This run uses the IHP SG13G2 PDK with a modified .lib file. The gates' delay, capacitance and power values were changed, so the results differ from those of the original IHP SG13G2. The other PDK files (.lef, .gds, wire RC) are unchanged.

`src/rtl/foc_pkg.sv`:
```
// Shared definitions for the FOC speed path: default speed word format,
// quadrature Gray-state type and the signed saturation helper.
package foc_pkg;

  // Speed word format consumed by the speed controller (signed Q format)
  localparam int SPEED_N = 10;
  localparam int SPEED_F = 9;

  // The four legal encoder states, listed in forward rotation order
  typedef enum logic [1:0] {
    QS_00 = 2'b00,
    QS_01 = 2'b01,
    QS_11 = 2'b11,
    QS_10 = 2'b10
  } quad_state_t;

  // Position of a Gray state along the forward sequence 00->01->11->10.
  // The modulo-4 difference of two positions gives the direction of a step.
  function automatic logic [1:0] quad_phase(input quad_state_t s);
    case (s)
      QS_00:   quad_phase = 2'd0;
      QS_01:   quad_phase = 2'd1;
      QS_11:   quad_phase = 2'd2;
      default: quad_phase = 2'd3;
    endcase
  endfunction

  // Clamp a wide signed value into the range of a w-bit signed word.
  // The caller narrows the result to w bits with a size cast.
  function automatic logic signed [63:0] sat_signed(input logic signed [63:0] x,
                                                    input int                 w);
    logic signed [63:0] hi;
    logic signed [63:0] lo;
    hi = (64'sd1 <<< (w - 1)) - 64'sd1;
    lo = -(64'sd1 <<< (w - 1));
    if (x > hi) begin
      sat_signed = hi;
    end else if (x < lo) begin
      sat_signed = lo;
    end else begin
      sat_signed = x;
    end
  endfunction

endpackage

```
`src/rtl/quad_decoder.sv`:
```
// Quadrature front end: two-flop synchronizer on the encoder pins followed
// by a 4x decoder comparing the previous and current synchronized states.
// delta/illegal are combinational from registers and valid one cycle after
// the second synchronizer flop captures a new pin state.
module quad_decoder
  import foc_pkg::*;
(
  input  logic              clk,
  input  logic              rst_n,
  input  logic              enc_a,
  input  logic              enc_b,
  output logic signed [1:0] delta,
  output logic              illegal
);

  logic [1:0]  ab_p0;
  logic [1:0]  ab_p1;
  logic        vld_p0;
  logic        vld_p1;
  quad_state_t prev_p2;
  logic        vld_p2;
  logic [1:0]  step;

  // Stage p0/p1: metastability synchronizer; vld marks real pin samples
  always_ff @(posedge clk or negedge rst_n) begin
    if (!rst_n) begin
      ab_p0  <= '0;
      ab_p1  <= '0;
      vld_p0 <= 1'b0;
      vld_p1 <= 1'b0;
    end else begin
      ab_p0  <= {enc_a, enc_b};
      ab_p1  <= ab_p0;
      vld_p0 <= 1'b1;
      vld_p1 <= vld_p0;
    end
  end

  // Stage p2: previous synchronized state; vld_p2 stays low through the
  // priming sample so the reset value never gets compared against the pins
  always_ff @(posedge clk or negedge rst_n) begin
    if (!rst_n) begin
      prev_p2 <= QS_00;
      vld_p2  <= 1'b0;
    end else begin
      prev_p2 <= quad_state_t'(ab_p1);
      vld_p2  <= vld_p1;
    end
  end

  // Direction from the phase difference; a two-step jump is ambiguous
  always_comb begin
    delta   = 2'sd0;
    illegal = 1'b0;
    step    = quad_phase(quad_state_t'(ab_p1)) - quad_phase(prev_p2);
    if (vld_p2) begin
      case (step)
        2'd1:    delta   = 2'sd1;
        2'd3:    delta   = -2'sd1;
        2'd2:    illegal = 1'b1;
        default: delta   = 2'sd0;
      endcase
    end
  end

endmodule

```
`src/rtl/speed_estimator.sv`:
```
// Windowed encoder speed estimator: accumulates quadrature steps over a
// fixed window of SAMPLE_CYCLES clocks and publishes the scaled, saturated
// count as a signed speed word with a one-cycle valid strobe.
module speed_estimator
  import foc_pkg::*;
#(
  parameter int N             = SPEED_N,
  parameter int F             = SPEED_F,
  parameter int SAMPLE_CYCLES = 10000,
  parameter int SHIFT         = 4,
  parameter int CNT_W         = 16
) (
  input  logic                clk,
  input  logic                rst_n,
  input  logic                enc_a,
  input  logic                enc_b,
  input  logic                err_clr,
  output logic signed [N-1:0] speed,
  output logic                speed_valid,
  output logic                enc_err
);

  localparam int               WIN_W    = $clog2(SAMPLE_CYCLES);
  localparam int               EXT_W    = CNT_W + SHIFT;
  localparam logic [WIN_W-1:0] WIN_LAST = WIN_W'(SAMPLE_CYCLES - 1);

  // Reject parameter sets the datapath cannot represent
  if (SAMPLE_CYCLES < 2 || SAMPLE_CYCLES > (1 << 20) || F >= N || EXT_W > 63) begin : g_param_check
    $error("speed_estimator: unsupported parameter combination");
  end

  logic signed [1:0]       delta_p0;
  logic                    illegal_p0;
  logic signed [CNT_W-1:0] acc_p1;
  logic [WIN_W-1:0]        win_p1;
  logic                    terminal;
  logic signed [CNT_W:0]   sum_full;
  logic signed [CNT_W-1:0] sum_sat;
  logic signed [EXT_W-1:0] scaled;
  logic signed [N-1:0]     speed_nxt;

  quad_decoder u_quad_decoder (
    .clk     (clk),
    .rst_n   (rst_n),
    .enc_a   (enc_a),
    .enc_b   (enc_b),
    .delta   (delta_p0),
    .illegal (illegal_p0)
  );

  // Saturating accumulate and full-precision scaling of the closing count
  always_comb begin
    terminal  = (win_p1 == WIN_LAST);
    sum_full  = (CNT_W+1)'(acc_p1) + (CNT_W+1)'(delta_p0);
    sum_sat   = CNT_W'(sat_signed(64'(sum_full), CNT_W));
    scaled    = EXT_W'(sum_sat) <<< SHIFT;
    speed_nxt = N'(sat_signed(64'(scaled), N));
  end

  // Stage p1: window counter, accumulator and published speed. The terminal
  // cycle folds its own delta into the closing window before reloading 0.
  always_ff @(posedge clk or negedge rst_n) begin
    if (!rst_n) begin
      win_p1      <= '0;
      acc_p1      <= '0;
      speed       <= '0;
      speed_valid <= 1'b0;
    end else begin
      speed_valid <= terminal;
      if (terminal) begin
        win_p1 <= '0;
        acc_p1 <= '0;
        speed  <= speed_nxt;
      end else begin
        win_p1 <= win_p1 + WIN_W'(1);
        acc_p1 <= sum_sat;
      end
    end
  end

  // Sticky illegal-transition flag; a new illegal step outranks the clear
  always_ff @(posedge clk or negedge rst_n) begin
    if (!rst_n) begin
      enc_err <= 1'b0;
    end else if (illegal_p0) begin
      enc_err <= 1'b1;
    end else if (err_clr) begin
      enc_err <= 1'b0;
    end
  end

endmodule

```
`config.mk`:
```
export PLATFORM = ihp-sg13g2
export DESIGN_NAME = speed_estimator
export DESIGN_NICKNAME = d
export VERILOG_FILES = /design/src/rtl/foc_pkg.sv /design/src/rtl/quad_decoder.sv /design/src/rtl/speed_estimator.sv
export SDC_FILE = /design/constraint.sdc
export NUM_CORES = 1
export LEC_CHECK = 0
export BUFFER_PORTS_ARGS = -buffer_cell sg13g2_buf_2
export CORE_UTILIZATION = 54
export CTS_CLUSTER_SIZE = 4
export DETAILED_ROUTE_END_ITERATION = 16
export GPL_TIMING_DRIVEN = 0
export LIB_FILES = /design/modified/sg13g2_stdcell_typ_1p20V_25C.lib
export PLACE_DENSITY = 0.77
export SYNTH_ARGS = -nofsm -noshare
export SYNTH_HDL_FRONTEND = slang
export SYNTH_SLANG_ARGS = --single-unit
```
`constraint.sdc`:
```
create_clock -name clk -period 2.7 [get_ports clk]
set_input_delay 0.405 -clock clk [delete_from_list [all_inputs] [get_ports clk]]
set_output_delay 0.405 -clock clk [all_outputs]
set_load 0.005 [all_outputs]
```
`ihp-sg13g2_excerpts/config.mk`:
```
# From ihp-sg13g2/config.mk (excerpt)
# The design's config.mk overrides what is set with ?=.
export DONT_USE_CELLS += \
sg13g2_lgcp_1 \
sg13g2_sighold \
sg13g2_slgcp_1 \
sg13g2_dfrbp_2
export CORE_MARGIN ?= 17.5
export PLACE_DENSITY ?= 0.65
export MIN_ROUTING_LAYER    ?= Metal2
export MAX_ROUTING_LAYER    ?= Metal5
```
`ihp-sg13g2_excerpts/tech.lef`:
```
# From ihp-sg13g2/lef/sg13g2_tech.lef (excerpt)
LAYER Metal1
  TYPE ROUTING ;
  DIRECTION HORIZONTAL ;
  PITCH 0.42 ;
  WIDTH 0.16 ;
END Metal1
LAYER Metal2
  TYPE ROUTING ;
  DIRECTION VERTICAL ;
  PITCH 0.48 ;
  WIDTH 0.20 ;
END Metal2
LAYER Metal3
  TYPE ROUTING ;
  DIRECTION HORIZONTAL ;
  PITCH 0.42 ;
  WIDTH 0.20 ;
END Metal3
LAYER Metal4
  TYPE ROUTING ;
  DIRECTION VERTICAL ;
  PITCH 0.48 ;
  WIDTH 0.20 ;
END Metal4
LAYER Metal5
  TYPE ROUTING ;
  DIRECTION HORIZONTAL ;
  PITCH 0.42 ;
  WIDTH 0.20 ;
END Metal5
# From ihp-sg13g2/lef/sg13g2_stdcell.lef (excerpt)
SITE CoreSite
  CLASS CORE ;
  SIZE 0.48 BY 3.78 ;
END CoreSite
```
`ihp-sg13g2_excerpts/setRC.tcl`:
```
# From ihp-sg13g2/setRC.tcl (excerpt)
# Resistance in kohm and capacitance in pF, per um of wire. Final timing uses extracted values instead.
set_layer_rc -layer Metal2 -resistance 2.53519E-03 -capacitance 1.69121E-04
set_layer_rc -layer Metal3 -resistance 1.54329E-03 -capacitance 1.82832E-04
set_layer_rc -layer Metal4 -resistance 6.31424E-04 -capacitance 1.66454E-04
set_layer_rc -layer Metal5 -resistance 6.84051E-04 -capacitance 8.57431E-05
set_wire_rc -signal -resistance 2.07259E-03 -capacitance 1.73072E-04
set_wire_rc -clock -resistance 2.48603E-03 -capacitance 1.44812E-04
```
`ihp-sg13g2_excerpts/modified/cells.lib`:
```
/* modified .lib (not the original values) */
/* Excerpt of the modified library that the flow read. Cells: for some kinds of gate, the type with
   the most instances after synthesis (run 1). Some cells of the worst setup path after layout (run
   1) are included. Some of that path's arcs have their delay table, with only the index points near
   the path's slews and loads. Where several tables fit an arc's edges, the slowest sets its delay;
   tables that set no delay on this path are left out. Further tables are examples, with their first
   few index points only. Everything else is left out. */
/* /design/modified/sg13g2_stdcell_typ_1p20V_25C.lib (modified) */
library (sg13g2_stdcell_typ_1p20V_25C) {
  delay_model : table_lookup;
  capacitive_load_unit (1,pf);
  leakage_power_unit : "1pW";
  time_unit : "1ns";
  voltage_unit : "1V";
  nom_voltage : 1.2;
  power_lut_template (POWER_7x7ds1) {
    variable_1 : input_transition_time;
    variable_2 : total_output_net_capacitance;
  }
  lu_table_template (TIMING_DELAY_7x7ds1) {
    variable_1 : input_net_transition;
    variable_2 : total_output_net_capacitance;
  }
  power_lut_template (passive_POWER_7x1ds1) {
    variable_1 : input_transition_time;
  }
  cell (sg13g2_a21oi_1) {
    area : 9.072;
    cell_leakage_power : 256.428;
    pin (Y) {
      direction : "output";
      function : "!((A1*A2)+B1)";
      max_capacitance : 0.3;
    }
    pin (A1) {
      direction : "input";
      capacitance : 0.00316462;
      rise_capacitance : 0.00313522;
      fall_capacitance : 0.00319402;
    }
    pin (A2) {
      direction : "input";
      capacitance : 0.00320196;
      rise_capacitance : 0.00325061;
      fall_capacitance : 0.00315332;
    }
    pin (B1) {
      direction : "input";
      capacitance : 0.0030222;
      rise_capacitance : 0.00309624;
      fall_capacitance : 0.00294818;
    }
  }
  cell (sg13g2_a221oi_1) {
    area : 14.5152;
    pin (Y) {
      direction : "output";
      function : "!((A1*A2)+(B1*B2)+C1)";
      max_capacitance : 0.3;
      timing () {
        related_pin : "B2";
        timing_sense : negative_unate;
        timing_type : combinational;
        when : "(A1 * !A2 * B1 * !C1)";
        cell_fall (TIMING_DELAY_7x7ds1) {
          index_1 ("0.174, 0.3294, 0.6408");
          index_2 ("0.001, 0.0234, 0.039");
          values ( \
            "0.149633, 0.319942, 0.420265", \
            "0.192767, 0.400412, 0.512199", \
            "0.252406, 0.527441, 0.662861" \
          );
        }
      }
    }
    pin (A1) {
      direction : "input";
      capacitance : 0.00311488;
      rise_capacitance : 0.00308831;
      fall_capacitance : 0.00314144;
    }
    pin (A2) {
      direction : "input";
      capacitance : 0.00315259;
      rise_capacitance : 0.0032033;
      fall_capacitance : 0.0031019;
    }
    pin (B1) {
      direction : "input";
      capacitance : 0.00307076;
      rise_capacitance : 0.00306202;
      fall_capacitance : 0.00307949;
    }
    pin (B2) {
      direction : "input";
      capacitance : 0.00317162;
      rise_capacitance : 0.00323951;
      fall_capacitance : 0.00310374;
    }
    pin (C1) {
      direction : "input";
      capacitance : 0.0029987;
      rise_capacitance : 0.00308004;
      fall_capacitance : 0.00291735;
    }
  }
  cell (sg13g2_and2_1) {
    area : 9.072;
    cell_leakage_power : 268.34;
    pin (X) {
      direction : "output";
      function : "(A*B)";
      max_capacitance : 0.3;
      timing () {
        related_pin : "A";
        timing_sense : positive_unate;
        timing_type : combinational;
        cell_fall (TIMING_DELAY_7x7ds1) {
          index_1 ("0.0966, 0.174");
          index_2 ("0.001, 0.0234, 0.039");
          values ( \
            "0.160089, 0.262103, 0.324519", \
            "0.197318, 0.302185, 0.364969" \
          );
        }
      }
    }
    pin (A) {
      direction : "input";
      capacitance : 0.00231373;
      rise_capacitance : 0.00231538;
      fall_capacitance : 0.00231207;
    }
    pin (B) {
      direction : "input";
      capacitance : 0.00230787;
      rise_capacitance : 0.00235644;
      fall_capacitance : 0.00225929;
    }
  }
  cell (sg13g2_buf_1) {
    area : 7.2576;
    cell_leakage_power : 195.261;
    pin (X) {
      direction : "output";
      function : "A";
      max_capacitance : 0.3;
      timing () {
        related_pin : "A";
        timing_sense : positive_unate;
        timing_type : combinational;
        cell_rise (TIMING_DELAY_7x7ds1) {
          index_1 ("0.3294, 0.6408");
          index_2 ("0.001, 0.0234, 0.039");
          values ( \
            "0.256512, 0.391219, 0.475139", \
            "0.332068, 0.480585, 0.563786" \
          );
        }
      }
    }
    pin (A) {
      direction : "input";
      capacitance : 0.00255763;
      rise_capacitance : 0.00259078;
      fall_capacitance : 0.00252448;
    }
  }
  cell (sg13g2_dfrbpq_1) {
    area : 48.9888;
    cell_leakage_power : 571.778;
    pin (Q) {
      direction : "output";
      function : "IQ";
      max_capacitance : 0.3;
    }
    pin (CLK) {
      direction : "input";
      capacitance : 0.0026035;
      rise_capacitance : 0.00279119;
      fall_capacitance : 0.00238453;
      internal_power () {
        rise_power (passive_POWER_7x1ds1) {
          index_1 ("0.0186, 0.0966");
          values ( \
            "0.010384, 0.0100209" \
          );
        }
      }
    }
    pin (D) {
      direction : "input";
      capacitance : 0.00133444;
      rise_capacitance : 0.00132496;
      fall_capacitance : 0.00134394;
    }
    pin (RESET_B) {
      direction : "input";
      capacitance : 0.00478146;
      rise_capacitance : 0.00479079;
      fall_capacitance : 0.00477368;
    }
    ff (IQ,IQN) {
      clear : "RESET_B'";
      clocked_on : "CLK";
      next_state : "D";
    }
  }
  cell (sg13g2_dfrbpq_2) {
    area : 50.8032;
    pin (Q) {
      direction : "output";
      function : "IQ";
      max_capacitance : 0.6;
      timing () {
        related_pin : "CLK";
        timing_sense : non_unate;
        timing_type : rising_edge;
        cell_rise (TIMING_DELAY_7x7ds1) {
          index_1 ("0.0186, 0.0966, 0.174");
          index_2 ("0.001, 0.0468");
          values ( \
            "0.231121, 0.330158", \
            "0.282939, 0.381963", \
            "0.318387, 0.417389" \
          );
        }
      }
    }
    pin (CLK) {
      direction : "input";
      capacitance : 0.00261232;
      rise_capacitance : 0.00280033;
      fall_capacitance : 0.00239297;
    }
    pin (D) {
      direction : "input";
      capacitance : 0.00133788;
      rise_capacitance : 0.00132853;
      fall_capacitance : 0.00134725;
    }
    pin (RESET_B) {
      direction : "input";
      capacitance : 0.00482288;
      rise_capacitance : 0.00483262;
      fall_capacitance : 0.00481476;
    }
    ff (IQ,IQN) {
      clear : "RESET_B'";
      clocked_on : "CLK";
      next_state : "D";
    }
  }
  cell (sg13g2_inv_1) {
    area : 5.4432;
    cell_leakage_power : 125.376;
    pin (Y) {
      direction : "output";
      function : "!(A)";
      max_capacitance : 0.3;
      timing () {
        related_pin : "A";
        timing_sense : negative_unate;
        timing_type : combinational;
        cell_rise (TIMING_DELAY_7x7ds1) {
          index_1 ("0.0186, 0.0966");
          index_2 ("0.001, 0.0234");
          values ( \
            "0.0296132, 0.122252", \
            "0.0573601, 0.183426" \
          );
        }
      }
    }
    pin (A) {
      direction : "input";
      capacitance : 0.00289612;
      rise_capacitance : 0.00294839;
      fall_capacitance : 0.00284387;
    }
  }
  cell (sg13g2_mux2_1) {
    area : 18.144;
    cell_leakage_power : 295.607;
    pin (X) {
      direction : "output";
      function : "(!S*A0)+(S*A1)";
      max_capacitance : 0.3;
      timing () {
        related_pin : "A0";
        timing_sense : positive_unate;
        timing_type : combinational;
        cell_rise (TIMING_DELAY_7x7ds1) {
          index_1 ("0.0186, 0.0966, 0.174");
          index_2 ("0.001, 0.0234");
          values ( \
            "0.110423, 0.209128", \
            "0.16006, 0.25923", \
            "0.193837, 0.294255" \
          );
        }
      }
    }
    pin (A0) {
      direction : "input";
      capacitance : 0.00305861;
      rise_capacitance : 0.00310531;
      fall_capacitance : 0.00301189;
    }
    pin (A1) {
      direction : "input";
      capacitance : 0.00317307;
      rise_capacitance : 0.00321959;
      fall_capacitance : 0.00312655;
    }
    pin (S) {
      direction : "input";
      capacitance : 0.00555534;
      rise_capacitance : 0.00560625;
      fall_capacitance : 0.00550443;
    }
  }
  cell (sg13g2_nand2_1) {
    area : 7.2576;
    cell_leakage_power : 113.744;
    pin (Y) {
      direction : "output";
      function : "!(A*B)";
      max_capacitance : 0.3;
    }
    pin (A) {
      direction : "input";
      capacitance : 0.00337654;
      rise_capacitance : 0.00342534;
      fall_capacitance : 0.00332774;
    }
    pin (B) {
      direction : "input";
      capacitance : 0.0034844;
      rise_capacitance : 0.00362236;
      fall_capacitance : 0.00334643;
    }
  }
  cell (sg13g2_nand4_1) {
    area : 10.8864;
    pin (Y) {
      direction : "output";
      function : "!(A*B*C*D)";
      max_capacitance : 0.3;
      timing () {
        related_pin : "D";
        timing_sense : negative_unate;
        timing_type : combinational;
        cell_fall (TIMING_DELAY_7x7ds1) {
          index_1 ("0.0966, 0.174, 0.3294");
          index_2 ("0.001, 0.0234");
          values ( \
            "0.128377, 0.342182", \
            "0.14927, 0.369854", \
            "0.179938, 0.417738" \
          );
        }
      }
    }
    pin (A) {
      direction : "input";
      capacitance : 0.00335911;
      rise_capacitance : 0.00339589;
      fall_capacitance : 0.00332231;
    }
    pin (B) {
      direction : "input";
      capacitance : 0.0035221;
      rise_capacitance : 0.00363517;
      fall_capacitance : 0.00340902;
    }
    pin (C) {
      direction : "input";
      capacitance : 0.00354401;
      rise_capacitance : 0.00367195;
      fall_capacitance : 0.00341607;
    }
    pin (D) {
      direction : "input";
      capacitance : 0.00350923;
      rise_capacitance : 0.00365189;
      fall_capacitance : 0.00336658;
    }
  }
  cell (sg13g2_nor2_1) {
    area : 7.2576;
    cell_leakage_power : 172.481;
    pin (Y) {
      direction : "output";
      function : "!(A+B)";
      max_capacitance : 0.3;
      timing () {
        related_pin : "A";
        timing_sense : negative_unate;
        timing_type : combinational;
        cell_rise (TIMING_DELAY_7x7ds1) {
          index_1 ("0.0186, 0.0966, 0.174");
          index_2 ("0.001, 0.0234, 0.039");
          values ( \
            "0.0520154, 0.214417, 0.325743", \
            "0.0813571, 0.25301, 0.36471", \
            "0.0973003, 0.286683, 0.399808" \
          );
        }
      }
      internal_power () {
        related_pin : "B";
        rise_power (POWER_7x7ds1) {
          index_1 ("0.0186, 0.0966");
          index_2 ("0.001, 0.0234");
          values ( \
            "0.00259791, 0.00308382", \
            "0.00250089, 0.00278923" \
          );
        }
      }
    }
    pin (A) {
      direction : "input";
      capacitance : 0.00392248;
      rise_capacitance : 0.00388571;
      fall_capacitance : 0.00395924;
    }
    pin (B) {
      direction : "input";
      capacitance : 0.00376559;
      rise_capacitance : 0.00386067;
      fall_capacitance : 0.00367049;
    }
  }
  cell (sg13g2_o21ai_1) {
    area : 9.072;
    cell_leakage_power : 260.878;
    pin (Y) {
      direction : "output";
      function : "!((A1+A2)*B1)";
      max_capacitance : 0.3;
      timing () {
        related_pin : "A1";
        timing_sense : negative_unate;
        timing_type : combinational;
        cell_rise (TIMING_DELAY_7x7ds1) {
          index_1 ("0.0186, 0.0966");
          index_2 ("0.0234, 0.039");
          values ( \
            "0.342149, 0.506406", \
            "0.391729, 0.556418" \
          );
        }
      }
    }
    pin (A1) {
      direction : "input";
      capacitance : 0.00411329;
      rise_capacitance : 0.0042263;
      fall_capacitance : 0.00400028;
    }
    pin (A2) {
      direction : "input";
      capacitance : 0.00407553;
      rise_capacitance : 0.0043036;
      fall_capacitance : 0.00384747;
    }
    pin (B1) {
      direction : "input";
      capacitance : 0.00391575;
      rise_capacitance : 0.00402554;
      fall_capacitance : 0.00380596;
    }
  }
  cell (sg13g2_or2_1) {
    area : 9.072;
    cell_leakage_power : 166.598;
    pin (X) {
      direction : "output";
      function : "(A+B)";
      max_capacitance : 0.3;
      timing () {
        related_pin : "A";
        timing_sense : positive_unate;
        timing_type : combinational;
        cell_rise (TIMING_DELAY_7x7ds1) {
          index_1 ("0.0186, 0.0966, 0.174");
          index_2 ("0.001, 0.0234, 0.039");
          values ( \
            "0.0749677, 0.162714, 0.220479", \
            "0.124395, 0.212837, 0.270674", \
            "0.156271, 0.245869, 0.303651" \
          );
        }
      }
    }
    pin (A) {
      direction : "input";
      capacitance : 0.00261688;
      rise_capacitance : 0.00260686;
      fall_capacitance : 0.00262688;
    }
    pin (B) {
      direction : "input";
      capacitance : 0.00243495;
      rise_capacitance : 0.0024899;
      fall_capacitance : 0.00237999;
    }
  }
  cell (sg13g2_tiehi) {
    area : 7.2576;
    cell_leakage_power : 90.0025;
    pin (L_HI) {
      direction : "output";
      function : "1";
    }
  }
  cell (sg13g2_xnor2_1) {
    area : 14.5152;
    cell_leakage_power : 424.592;
    pin (Y) {
      direction : "output";
      function : "!(A^B)";
      max_capacitance : 0.3;
      timing () {
        related_pin : "B";
        timing_sense : positive_unate;
        timing_type : combinational;
        when : "A";
        cell_fall (TIMING_DELAY_7x7ds1) {
          index_1 ("0.0966, 0.174, 0.3294");
          index_2 ("0.001, 0.0234");
          values ( \
            "0.12371, 0.235169", \
            "0.14845, 0.261286", \
            "0.18392, 0.299897" \
          );
        }
      }
      internal_power () {
        related_pin : "B";
        rise_power (POWER_7x7ds1) {
          index_1 ("0.0186, 0.0966");
          index_2 ("0.001, 0.0234");
          values ( \
            "0.0102615, 0.0102189", \
            "0.00982654, 0.0100299" \
          );
        }
      }
    }
    pin (A) {
      direction : "input";
      capacitance : 0.00607153;
      rise_capacitance : 0.00610738;
      fall_capacitance : 0.00603569;
    }
    pin (B) {
      direction : "input";
      capacitance : 0.00549537;
      rise_capacitance : 0.00551838;
      fall_capacitance : 0.00547237;
    }
  }
}
```
Results with the modified .lib:
# The excerpt's cells in the synthesized netlist (run 1)
[synth_cell_usage]
columns = ["cell", "n", "area_um2"]
rows = [
  ["dfrbpq_1", 48, 2351.5],
  ["nor2_1", 34, 246.8],
  ["xnor2_1", 19, 275.8],
  ["a21oi_1", 18, 163.3],
  ["inv_1", 15, 81.6],
  ["nand2_1", 14, 101.6],
  ["and2_1", 12, 108.9],
  ["a221oi_1", 9, 130.6],
  ["nand4_1", 8, 87.1],
  ["o21ai_1", 8, 72.6],
  ["buf_1", 8, 58.1],
  ["or2_1", 6, 54.4],
  ["mux2_1", 3, 54.4],
  ["tiehi", 1, 7.3],
  ["other types (20)", 82, 983.3],
  ["total", 285, 4777.2],
]

# Cell delays on the worst setup path of the routed design (run 1)
# Loads are pin plus wire capacitance. Wire resistance can move a delay away from a plain table lookup.
[layout_launch]
kind = "register to register"
launch_clk_at_ns = 0.4963
[layout_arcs]
columns = ["cell", "arc", "edge_in_out", "input_wire_delay_ns", "input_slew_ns", "load_cap_pF", "cell_delay_ns", "out_arrival_ns"]
rows = [
  ["dfrbpq_2", "CLK to Q", "rise to rise", 0.0000, 0.0845, 0.0208, 0.3177, 0.8140],
  ["nand4_1", "C to Y", "rise to fall", 0.0001, 0.0751, 0.0240, 0.3344, 1.1485],
  ["nor4_2", "A to Y", "fall to rise", 0.0004, 0.3370, 0.0278, 0.4296, 1.5786],
  ["buf_1", "A to X", "rise to rise", 0.0005, 0.3655, 0.0045, 0.2867, 1.8658],
  ["a22oi_1", "B2 to Y", "rise to fall", 0.0000, 0.0783, 0.0064, 0.1187, 1.9846],
  ["xnor2_1", "B to Y", "fall to fall", 0.0001, 0.1491, 0.0181, 0.2261, 2.2108],
  ["nor2_1", "A to Y", "fall to rise", 0.0002, 0.1586, 0.0054, 0.1306, 2.3415],
  ["nand4_1", "D to Y", "rise to fall", 0.0000, 0.1081, 0.0055, 0.1744, 2.5160],
  ["and2_1", "A to X", "fall to fall", 0.0000, 0.1468, 0.0120, 0.2349, 2.7510],
  ["o21ai_1", "A1 to Y", "fall to rise", 0.0002, 0.0868, 0.0274, 0.4271, 3.1783],
  ["a221oi_1", "B2 to Y", "rise to fall", 0.0007, 0.4494, 0.0057, 0.2647, 3.4436],
]
[layout_path_end]
t_arrival_ns = 3.4437
required_ns = 2.9887
slack_ns = -0.4549

Results with the modified .lib:
==> results of run 1 <==
==> cell usage in the layout (no fill, tap or decap), types with 2 or more instances in the layout <==
master / instances
sg13g2_nor2b_1: 3
sg13g2_xor2_1: 12
sg13g2_and3_2: 3
sg13g2_nor3_2: 4
sg13g2_inv_1: 14
sg13g2_nor4_1: 3
sg13g2_a221oi_1: 9
sg13g2_and3_1: 3
sg13g2_a21oi_2: 11
sg13g2_dfrbpq_1: 38
sg13g2_buf_2: 20
sg13g2_nand4_1: 8
sg13g2_a21oi_1: 8
sg13g2_nand3_1: 11
sg13g2_buf_8: 5
sg13g2_xnor2_1: 19
sg13g2_buf_4: 12
sg13g2_dfrbpq_2: 10
sg13g2_and2_2: 2
sg13g2_nand2b_1: 6
sg13g2_nor3_1: 5
sg13g2_nand2_1: 14
sg13g2_and4_1: 4
sg13g2_a22oi_1: 3
sg13g2_nor4_2: 3
sg13g2_dlygate4sd3_1: 2
sg13g2_or3_1: 4
sg13g2_buf_1: 55
sg13g2_o21ai_1: 8
sg13g2_nor2_1: 33
sg13g2_mux2_1: 3
sg13g2_and2_1: 10
sg13g2_or2_1: 6
sg13g2_nand3b_1: 2
sg13g2_or4_1: 4
==> registers in the layout, summed over array words and instances (netlist names) <==
name                    flops
acc_p1                     16
enc_err                     1
speed                       7
speed_valid                 1
u_quad_decoder.ab_p0        2
u_quad_decoder.ab_p1        2
u_quad_decoder.prev_p2      2
u_quad_decoder.vld_p0       1
u_quad_decoder.vld_p1       1
u_quad_decoder.vld_p2       1
win_p1                     14
==> worst paths after layout <==
| kind | start | end | slack (ps) | cells after the start |
|---|---|---|---|---|
| worst max register to register | u_quad_decoder.vld_p2 | speed[5] | -450 | 10 |
| worst min-delay path | err_clr | enc_err | 190 | 3 |
| worst min register to register | u_quad_decoder.ab_p0[1] | u_quad_decoder.ab_p1[1] | 280 | 0 |
| min in group asynchronous | rst_n | u_quad_decoder.ab_p1[0] | 750 | 2 |
| worst max-delay path | u_quad_decoder.vld_p2 | speed[5] | -450 | 10 |
| max in group asynchronous | rst_n | u_quad_decoder.vld_p1 | 830 | 4 |
==> where the power goes <==
part | total (mW) | internal [mW] | switching [mW]
Clock | 0.261 | 0.118 | 0.143
Combinational | 0.593 | 0.289 | 0.304
Sequential | 1.12 | 1.04 | 0.0804
==> layer usage <==
metal | share of wire [%] | track usage, % | wire [microns]
Metal5 | 0.15 | 0 | 13
Metal4 | 4.7 | 0 | 407
Metal3 | 43 | 11.5 | 3670
Metal2 | 52 | 19.8 | 4520
==> final cells by class <==
| cell class | instances | area [sq um] | share of cell area [%] |
|---|---|---|---|
| tie cells | 1 | 7.26 | 0.127 |
| repair buffers | 76 | 724 | 12.7 |
| inverters | 15 | 83.5 | 1.46 |
| clock buffers | 9 | 131 | 2.29 |
| flip-flops and latches | 48 | 2370 | 41.6 |
| multi-input cells | 206 | 2290 | 40.1 |
| plain buffers | 10 | 96.2 | 1.69 |
==> logic make-up (layout without fill, tap and decap cells) <==
family	after synthesis	after routing
compound gates	40	40
xor+xnor	31	31
buf+inv	30	110
flops	48	48
mux	3	3
other cells	1	1
simple gates	132	132
==> timing repair <==
item,in CTS,in global routing
hold buffers,0,2
pin swaps,39,17
gates resized for setup,36,20
endpoints found under the setup margin,17,23
setup buffers,37,9
hold endpoints to repair,0,2
==> worst register-to-register path, stage by stage (launching register included) <==
cell and delay (ps):
sg13g2_dfrbpq_2 320, sg13g2_nand4_1 330, sg13g2_nor4_2 430, sg13g2_buf_1 290, sg13g2_a22oi_1 120, sg13g2_xnor2_1 230, sg13g2_nor2_1 130, sg13g2_nand4_1 170
sg13g2_and2_1 230, sg13g2_o21ai_1 430, sg13g2_a221oi_1 270
==> reports/summary.json, run 1 <==
{
  "outcome": {"value": "finished, violations left"},
  "violations": {"value": "negative setup slack"},
  "first_pass_iters": {"value": 4},
  "synth.top_cells.by_count": {"value": "sg13g2_dfrbpq_1 (48), sg13g2_nor2_1 (34), sg13g2_xnor2_1 (19)"},
  "antenna_cells": {"value": 0},
  "tritoncts": {"value": "done"},
  "largest_net_degree_at_the_start_of_global_routing": {"value": 9},
  "timing.final.crit_share": {"value": 117, "unit": "%"},
  "critPathLaunchType": {"value": "flop"},
  "place_congestion": {"value": 0.499},
  "worst_path_largest_cell_delay": {"value": 430, "unit": "ps"},
  "critPathRequiredTime": {"value": 2990, "unit": "ps"},
  "syn-instance-count": {"value": 285},
  "synth_simple_gate_area_share": {"value": 26.2, "unit": "%"},
  "totalWireLength": {"value": 8610, "unit": "microns"},
  "numPlacedInstances": {"value": 319},
  "htree_levels": {"value": 3},
  "post_drt_via_cell_ratio": {"value": 6.27},
  "floorplan.initialDensity": {"value": 56.3, "unit": "%"},
  "fanout_violations": {"value": 0},
  "fp.coreArea": {"value": 8490, "unit": "sq um"},
  "fin_area": {"value": 5700, "unit": "sq um"},
  "critPathMostFrequentCell": {"value": "sg13g2_nand4_1"},
  "crit_slowest_cell": {"value": "sg13g2_nor4_2"},
  "post-synth-top-area-fraction": {"value": 49.2, "unit": "%"},
  "final_critical_path_setup_slack": {"value": -455, "unit": "ps"},
  "grt_use_total": {"value": 7.56, "unit": "%"},
  "timing.critical_path.fanout_max": {"value": 6},
  "final_nets": {"value": 372},
  "hold_path_class": {"value": "primary input to flop"},
  "crit_arrival": {"value": 3440, "unit": "ps"},
  "fmax": {"value": 0.317, "unit": "GHz"},
  "hold_ws": {"value": 192, "unit": "ps"},
  "detailedRoute.firstIterationViolations": {"value": 248},
  "drt-wirelength-per-cell": {"value": 23.6, "unit": "microns"},
  "clock-sinks": {"value": 48},
  "wire_length_of_the_first_global_routing_pass": {"value": 14000, "unit": "microns"},
  "place_ws": {"value": -728, "unit": "ps"},
  "ant_nets": {"value": 0},
  "synth_seq_area_share": {"value": 49.2, "unit": "%"},
  "p_per_area": {"value": 346, "unit": "nW/um^2"},
  "core.rowCount": {"value": 24},
  "totalNegativeSetupSlack": {"value": -4160, "unit": "ps"},
  "area_growth": {"value": 19.3, "unit": "%"},
  "synth_flop_cell": {"value": "sg13g2_dfrbpq_1"},
  "netlist_top_cells_area": {"value": "sg13g2_dfrbpq_1 (49%), sg13g2_xnor2_1 (5.8%), sg13g2_nor2_1 (5.2%), sg13g2_xor2_1 (3.6%), sg13g2_a21oi_1 (3.4%)"},
  "clock_latency": {"value": 500, "unit": "ps"},
  "synth.distinct_cells": {"value": 34},
  "clock_transition_at_the_register_clock_pins_on_the_worst_setup_and_hold_paths_after_cts": {"value": 90, "unit": "ps"},
  "critPathBufInv": {"value": 1},
  "yosys_register_bits": {"value": 48},
  "syn-num-nets": {"value": 290},
  "timing_hold_violations_final": {"value": 0},
  "synth.most_common_cell": {"value": "sg13g2_dfrbpq_1"},
  "main_combinational_cell_family_by_area_after_synthesis": {"value": "simple AND/OR/NAND/NOR gates"},
  "postPlaceCellArea": {"value": 5050, "unit": "sq um"},
  "synth_xor_xnor_area_share": {"value": 9.42, "unit": "%"},
  "post-synth-top-area-cell": {"value": "sg13g2_dfrbpq_1"},
  "fillers": {"value": 409},
  "detailedPlacementHpwl": {"value": 5810, "unit": "microns"},
  "yosysWarnings": {"value": 1},
  "via_count": {"value": 2287},
  "slew_viol_final": {"value": 0},
  "critical_path.cell_chain": {"value": "nand4_1 -> nor4_2 -> buf_1 -> a22oi_1 -> xnor2_1 -> nor2_1 -> nand4_1 -> and2_1 -> o21ai_1 -> a221oi_1"},
  "grt_antenna_before_repair": {"value": 0},
  "final_cell_count_no_fill": {"value": 365},
  "io_buffers": {"value": 16},
  "rsz_0062_raised_after_global_routing": {"value": "yes"},
  "p_leak": {"value": 329, "unit": "nW"},
  "peakVddDrop": {"value": 3810, "unit": "uV"},
  "max-clock-path-buffers": {"value": 2},
  "synthesized_cell_area": {"value": 4780, "unit": "sq um"},
  "first_global_vias": {"value": 2339},
  "finClkSkew": {"value": 8.75, "unit": "ps"},
  "yosys-mux-area-fraction": {"value": 1.14, "unit": "%"},
  "grt_overflow_total": {"value": 0},
  "nWellTaps": {"value": 0},
  "critPathTopFamily": {"value": "simple AND/OR/NAND/NOR gates"},
  "endpoint_kind": {"value": "flop"},
  "drc": {"value": 0},
  "die_w": {"value": 129, "unit": "microns"},
  "fraction_of_final_layout_cells_sized_beyond_drive_strength_1": {"value": 20.8, "unit": "%"},
  "utilization_after_layout": {"value": 67.1, "unit": "%"},
  "design_power_total": {"value": 1.97, "unit": "mW"},
  "relSlewSlack": {"value": 82.1, "unit": "%"},
  "cts-root-buf": {"value": "sg13g2_buf_4"},
  "maxCapViolCount": {"value": 0},
  "worst-setup-path-type": {"value": "flop to flop"},
  "avgSynthCellArea": {"value": 16.8, "unit": "sq um"},
  "final_setup_vio_count": {"value": 17},
  "cts_inserted_buffers": {"value": 9},
  "top_ports": {"value": 17},
  "design.die.area": {"value": 16700, "unit": "sq um"},
  "floorplan.die.height": {"value": 129, "unit": "microns"},
  "fin_crit": {"value": 3150, "unit": "ps"},
  "worstMarginPinSlew": {"value": 449, "unit": "ps"},
  "synth-compound-area-share": {"value": 8.92, "unit": "%"}
}
Power figures use the tool's default switching activity.
==> run 2: changes to the inputs <==
==> constraint.sdc (replaced) <==
create_clock -name clk -period 2.7 [get_ports clk]
set_input_delay 0 -clock clk [delete_from_list [all_inputs] [get_ports clk]]
set_output_delay 0 -clock clk [all_outputs]
set_load 0.005 [all_outputs]
Results with the modified .lib:
==> run 2 against run 1 <==
Effect of this change: the run still ends with negative setup slack unresolved; global-route usage is 0.087 points higher; critical path depth stayed put; core utilization is 0.28 points higher; clock skew is 4.1 ps higher; routed wire length is 0.20% higher; sequential power hardly changed; die area stayed put; count of clock-buffer cells in the layout stayed put; flip-flop and latch count stayed put; register-to-register slack worse by 30 ps; first-iteration DRC count is 16% lower; highest routed layer unchanged.
==> reports/summary.json, run 2 (synthesis results as in run 1) <==
{
  "outcome": {"value": "finished, violations left"},
  "violations": {"value": "negative setup slack"},
  "final_common_cell": {"value": "sg13g2_buf_1"},
  "wire_length_of_the_first_global_routing_pass": {"value": 14100, "unit": "microns"},
  "registers.top_by_ff_count": {"value": "acc_p1"},
  "critPathMostFrequentCell": {"value": "sg13g2_nand4_1"},
  "critPathLaunchType": {"value": "flop"},
  "core.rowCount": {"value": 24},
  "htree_levels": {"value": 3},
  "fanout_violations": {"value": 0},
  "final_critical_path_setup_slack": {"value": -485, "unit": "ps"},
  "timing.final.crit_share": {"value": 118, "unit": "%"},
  "design_power_total": {"value": 1.98, "unit": "mW"},
  "totalWireLength": {"value": 8620, "unit": "microns"},
  "clock-sinks": {"value": 48},
  "final_cell_count_no_fill": {"value": 367},
  "timing_hold_violations_final": {"value": 0},
  "max-clock-path-buffers": {"value": 2},
  "slew_viol_final": {"value": 0},
  "setup.worst_path.start": {"value": "u_quad_decoder.vld_p2"},
  "largestRegisters": {"value": "acc_p1 x16, win_p1 x14, speed x7"},
  "nWellTaps": {"value": 0},
  "die_w": {"value": 129, "unit": "microns"},
  "numPlacedInstances": {"value": 319},
  "worst_setup_slack_for_register_to_register_paths": {"value": -490, "unit": "ps"},
  "fraction_of_final_layout_cells_sized_beyond_drive_strength_1": {"value": 20.7, "unit": "%"},
  "floorplan.initialDensity": {"value": 56.3, "unit": "%"},
  "worstMarginPinSlew": {"value": 464, "unit": "ps"},
  "worst_path_largest_cell_delay": {"value": 450, "unit": "ps"},
  "critPathRequiredTime": {"value": 3000, "unit": "ps"},
  "final_nets": {"value": 374},
  "p_leak": {"value": 326, "unit": "nW"},
  "total_area_of_multi_input_combinational_cells": {"value": 2290, "unit": "sq um"},
  "crit_slowest_cell": {"value": "sg13g2_nor4_2"},
  "first_pass_iters": {"value": 4},
  "p_per_area": {"value": 345, "unit": "nW/um^2"},
  "hold_path_class": {"value": "flop to flop"},
  "drt-wirelength-per-cell": {"value": 23.5, "unit": "microns"},
  "peakVddDrop": {"value": 3210, "unit": "uV"},
  "max_ffs_per_register": {"value": 16},
  "utilization_after_layout": {"value": 67.4, "unit": "%"},
  "fp.coreArea": {"value": 8490, "unit": "sq um"},
  "tritoncts": {"value": "done"},
  "critPathBufInv": {"value": 1},
  "grt_antenna_before_repair": {"value": 0},
  "grt_overflow_total": {"value": 0},
  "grt_use_total": {"value": 7.65, "unit": "%"},
  "floorplan.die.height": {"value": 129, "unit": "microns"},
  "cts_inserted_buffers": {"value": 9},
  "critPathTopFamily": {"value": "simple AND/OR/NAND/NOR gates"},
  "r2r_start": {"value": "u_quad_decoder.vld_p2"},
  "drc": {"value": 0},
  "fmax": {"value": 0.314, "unit": "GHz"},
  "fillers": {"value": 410},
  "cts-root-buf": {"value": "sg13g2_buf_4"},
  "clock_transition_at_the_register_clock_pins_on_the_worst_setup_and_hold_paths_after_cts": {"value": 100, "unit": "ps"},
  "place_congestion": {"value": 0.499},
  "detailedRoute.firstIterationViolations": {"value": 209},
  "ant_nets": {"value": 0},
  "via_count": {"value": 2327},
  "layout.cells.most_common_list": {"value": "sg13g2_buf_1 (56), sg13g2_dfrbpq_1 (38), sg13g2_nor2_1 (33)"},
  "reg2regPathDepth": {"value": 10},
  "rsz_0062_raised_after_global_routing": {"value": "yes"},
  "clock_latency": {"value": 520, "unit": "ps"},
  "place_ws": {"value": -728, "unit": "ps"},
  "antenna_cells": {"value": 0},
  "top_ports": {"value": 17},
  "crit_arrival": {"value": 3480, "unit": "ps"},
  "finClkSkew": {"value": 12.9, "unit": "ps"},
  "largest_net_degree_at_the_start_of_global_routing": {"value": 9},
  "capture_point_of_the_worst_reg_to_reg_path": {"value": "speed[5]"},
  "design.die.area": {"value": 16700, "unit": "sq um"},
  "endpoint_kind": {"value": "flop"},
  "final_setup_vio_count": {"value": 17},
  "io_buffers": {"value": 16},
  "post_drt_via_cell_ratio": {"value": 6.34},
  "critical_path.cell_chain": {"value": "nand4_1 -> nor4_2 -> buf_1 -> a22oi_1 -> xnor2_1 -> nor2_1 -> nand4_1 -> and2_1 -> o21ai_1 -> a221oi_1"},
  "timing.critical_path.fanout_max": {"value": 6},
  "whs_path_depth": {"value": 0},
  "area_growth": {"value": 19.8, "unit": "%"},
  "ff_latch_area": {"value": 2370, "unit": "sq um"},
  "fin_crit": {"value": 3190, "unit": "ps"},
  "first_global_vias": {"value": 2349},
  "worst-setup-path-type": {"value": "flop to flop"},
  "relSlewSlack": {"value": 81.5, "unit": "%"},
  "hold_path_end": {"value": "u_quad_decoder.ab_p1[0]"},
  "startpoint_of_the_lowest_slack_hold_path": {"value": "u_quad_decoder.ab_p0[0]"},
  "maxCapViolCount": {"value": 0},
  "detailedPlacementHpwl": {"value": 5810, "unit": "microns"}
}
==> run 2: cell count changes in the layout (fill, tap and decap cells not counted) <==
cell / before / now
sg13g2_buf_1: 55 / 56
sg13g2_dlygate4sd3_1: 2 / 3
==> run 2: layer usage <==
layer / vias up / track usage [%] / wire, microns
Metal3: 87 / 11.4 / 3600
Metal1: 1184 / - / -
Metal5: - / 0 / 14
Metal4: 2 / 0 / 612
Metal2: 1054 / 20.3 / 4390
==> run 2: power breakdown <==
group	internal (mW)	switching, mW	total (mW)
Sequential	1.04	0.0794	1.12
Clock	0.118	0.145	0.264
Combinational	0.292	0.304	0.596
Total	1.45	0.529	1.98
==> run 2: worst max path at each step <==
stage / slack [ps] / cells after the start / endpoint
floorplan: 70 / 9 / speed[4]
global placement: -540 / 9 / speed[8]
detailed placement: -730 / 10 / speed[8]
CTS: -280 / 9 / speed[5]
global route: -700 / 9 / speed[5]
finish: -490 / 10 / speed[5]
==> run 2: metrics by stage <==
| stage | instance area (sq um) | TNS [ps] | hold slack, ps |
|---|---|---|---|
| finish | 5720 | -4640 | 280 |
| global route | 5720 | -8180 | 295 |
| CTS | 5570 | -1290 | 283 |
| detailed placement | 5050 | -9300 | 164 |
| global placement | 4920 | -4820 | 161 |
| floorplan | 4780 | 0 | 44.5 |
==> run 2: cell type report <==
type | instances | share of cell area, %
tie | 1 | 0.127
timing repair buffer | 78 | 13.1
sequential | 48 | 41.4
multi-input combinational | 206 | 40.0
inverter | 15 | 1.46
buffer | 10 | 1.68
clock buffer | 9 | 2.28
==> run 2: timing repair <==
action                     CTS  global route
pin swaps                   39            17
gates resized for setup     36            20
setup endpoints to repair   17            23
setup buffers               37             9
hold endpoints to repair     3             0
gates cloned                 0             0
hold buffers                 3             0
==> run 3: changes to the inputs <==
--- a/config.mk
+++ b/config.mk
@@ -12,6 +12,8 @@
 export GPL_TIMING_DRIVEN = 0
 export LIB_FILES = /design/modified/sg13g2_stdcell_typ_1p20V_25C.lib
 export PLACE_DENSITY = 0.77
+export SETUP_SLACK_MARGIN = 0.02
 export SYNTH_ARGS = -nofsm -noshare
 export SYNTH_HDL_FRONTEND = slang
 export SYNTH_SLANG_ARGS = --single-unit
+export TNS_END_PERCENT = 10
==> constraint.sdc (replaced) <==
create_clock -name clk -period 2.7 [get_ports clk]
set_input_delay 0.135 -clock clk [delete_from_list [all_inputs] [get_ports clk]]
set_output_delay 0.135 -clock clk [all_outputs]
set_load 0.005 [all_outputs]
Results with the modified .lib:
==> run 3 against run 2 <==
Effect of this change: worst setup slack improved by 14 ps; clock power about the same; combinational power decreased by 2%; sequential share of layout area increased by 0.22 points; clock skew decreased by 1.1 ps; the flow still finishes with violations (negative setup slack); register-to-register slack about the same; flip-flop and latch count unchanged; non-clock buffer count unchanged.
==> reports/summary.json, run 3 (synthesis results as in run 1) <==
{
  "max_ffs_per_register": {"value": 16},
  "totalWireLength": {"value": 8510, "unit": "microns"},
  "p_leak": {"value": 330, "unit": "nW"},
  "tritoncts": {"value": "done"},
  "largestRegisters": {"value": "acc_p1 x16, win_p1 x14, speed x7"},
  "critPathLaunchType": {"value": "flop"},
  "cts_inserted_buffers": {"value": 9},
  "clock_latency": {"value": 520, "unit": "ps"},
  "wire_length_of_the_first_global_routing_pass": {"value": 14000, "unit": "microns"},
  "crit_slowest_cell": {"value": "sg13g2_nor3_1"},
  "first_pass_iters": {"value": 4},
  "largest_net_degree_at_the_start_of_global_routing": {"value": 9},
  "drt-wirelength-per-cell": {"value": 23.2, "unit": "microns"},
  "worstMarginPinSlew": {"value": 456, "unit": "ps"},
  "timing.critical_path.fanout_max": {"value": 5},
  "clock_transition_at_the_register_clock_pins_on_the_worst_setup_and_hold_paths_after_cts": {"value": 100, "unit": "ps"},
  "registers.top_by_ff_count": {"value": "acc_p1"},
  "violations": {"value": "negative setup slack"},
  "critPathRequiredTime": {"value": 2980, "unit": "ps"},
  "grt_antenna_before_repair": {"value": 0},
  "fin_area": {"value": 5690, "unit": "sq um"},
  "startpoint_of_the_lowest_slack_hold_path": {"value": "u_quad_decoder.ab_p0[1]"},
  "r2r_start": {"value": "u_quad_decoder.prev_p2[0]"},
  "postPlaceCellArea": {"value": 5050, "unit": "sq um"},
  "crit_arrival": {"value": 3450, "unit": "ps"},
  "nWellTaps": {"value": 0},
  "critical_path.cell_chain": {"value": "xnor2_1 -> nor3_1 -> a21oi_1 -> a221oi_1 -> buf_1 -> nor2_1 -> nand4_1 -> and2_1 -> o21ai_1 -> a221oi_1"},
  "final_common_cell": {"value": "sg13g2_buf_1"},
  "fraction_of_final_layout_cells_sized_beyond_drive_strength_1": {"value": 17.4, "unit": "%"},
  "totalNegativeSetupSlack": {"value": -3930, "unit": "ps"},
  "detailedPlacementHpwl": {"value": 5810, "unit": "microns"},
  "post_drt_via_cell_ratio": {"value": 6.32},
  "fp.coreArea": {"value": 8490, "unit": "sq um"},
  "peakVddDrop": {"value": 3310, "unit": "uV"},
  "worst-setup-path-type": {"value": "flop to flop"},
  "die_w": {"value": 129, "unit": "microns"},
  "layout.cells.most_common_list": {"value": "sg13g2_buf_1 (55), sg13g2_dfrbpq_1 (38), sg13g2_nor2_1 (33)"},
  "design_power_total": {"value": 1.97, "unit": "mW"},
  "timing.final.crit_share": {"value": 117, "unit": "%"},
  "outcome": {"value": "finished, violations left"},
  "detailedRoute.firstIterationViolations": {"value": 155},
  "place_ws": {"value": -728, "unit": "ps"},
  "first_global_vias": {"value": 2338},
  "timing_hold_violations_final": {"value": 0},
  "endpoint_kind": {"value": "flop"},
  "hold_path_class": {"value": "flop to flop"},
  "final_setup_vio_count": {"value": 16},
  "drc": {"value": 0},
  "clock-sinks": {"value": 48},
  "setup.worst_path.start": {"value": "u_quad_decoder.prev_p2[0]"},
  "max-clock-path-buffers": {"value": 2},
  "final_critical_path_setup_slack": {"value": -471, "unit": "ps"},
  "fanout_violations": {"value": 0},
  "ant_nets": {"value": 0},
  "p_per_area": {"value": 346, "unit": "nW/um^2"},
  "top_ports": {"value": 17},
  "floorplan.initialDensity": {"value": 56.3, "unit": "%"},
  "area_growth": {"value": 19.1, "unit": "%"},
  "fillers": {"value": 409},
  "hold_ws": {"value": 278, "unit": "ps"},
  "cts-root-buf": {"value": "sg13g2_buf_4"},
  "finClkSkew": {"value": 11.7, "unit": "ps"},
  "final_nets": {"value": 374},
  "core.rowCount": {"value": 24},
  "io_buffers": {"value": 16},
  "floorplan.die.height": {"value": 129, "unit": "microns"},
  "slew_viol_final": {"value": 0},
  "rsz_0062_raised_after_global_routing": {"value": "yes"},
  "grt_use_total": {"value": 7.60, "unit": "%"},
  "worst_path_largest_cell_delay": {"value": 430, "unit": "ps"},
  "relSlewSlack": {"value": 81.8, "unit": "%"},
  "grt_overflow_total": {"value": 0},
  "via_count": {"value": 2320},
  "critPathMostFrequentCell": {"value": "sg13g2_a221oi_1"},
  "fmax": {"value": 0.315, "unit": "GHz"},
  "maxCapViolCount": {"value": 0},
  "antenna_cells": {"value": 0},
  "place_congestion": {"value": 0.499},
  "fin_crit": {"value": 3170, "unit": "ps"},
  "htree_levels": {"value": 3},
  "design.die.area": {"value": 16700, "unit": "sq um"}
}
-- run 3: worst paths after layout --
path / depth (start not counted) / slack, ps / to
min: 0 / 280 / u_quad_decoder.ab_p1[1]
min in group asynchronous: 2 / 460 / u_quad_decoder.ab_p1[0]
max in group asynchronous: 4 / 1120 / u_quad_decoder.vld_p1
max reg2reg: 10 / -470 / speed[5]
min reg2reg: 0 / 280 / u_quad_decoder.ab_p1[1]
max: 10 / -470 / speed[5]
-- run 3: layer usage --
layer	wire length, microns	up-vias	track usage [%]	share of wire, %
Metal4	538	2	0.0575	6.3
Metal1	-	1184	-	-
Metal5	5	-	0	0.059
Metal3	3630	89	11.3	43
Metal2	4340	1045	20.1	51
-- run 3: critical path, delay by kind of cell (launching register included) --
family                 cells  cell delay, ps
flip-flops                 1             320
buffers and inverters      1             300
AO/OA/AOI/OAI              4            1270
XOR/XNOR                   1             230
AND/OR/NAND/NOR            4             800
-- run 3: cell type report --
cell class                      instances  area, sq um  share of cell area, %
Clock buffer                            9          131                   2.30
Multi-Input combinational cell        206         2230                   39.1
Inverter                               15         81.6                   1.43
Sequential cell                        48         2370                   41.6
Tie cell                                1         7.26                  0.128
Buffer                                 11          142                   2.49
Timing Repair Buffer                   77          735                   12.9
-- run 3: repair_timing --
| action | 4_1_cts | 5_1_grt |
|---|---|---|
| endpoints found under the setup margin | 23 | 23 |
| setup buffers | 32 | 8 |
| cloned | 0 | 0 |
| hold buffers | 3 | 0 |
| gates resized for setup | 37 | 7 |
| endpoints found under the hold margin | 3 | 0 |
| pin swaps | 32 | 16 |
-- run 3: through the flow --
step / cells / util [%]
CTS: 359 / 65.6
finish: 367 / 67.0
global route: 367 / 67.0
floorplan: 285 / -
global placement: 301 / 58.0
detailed placement: 319 / 59.5
-- run 3: where the power goes --
group	total (mW)	internal, mW	switching (mW)
Sequential	1.12	1.04	0.0806
Clock	0.265	0.118	0.147
Combinational	0.585	0.285	0.300
Total	1.97	1.44	0.527
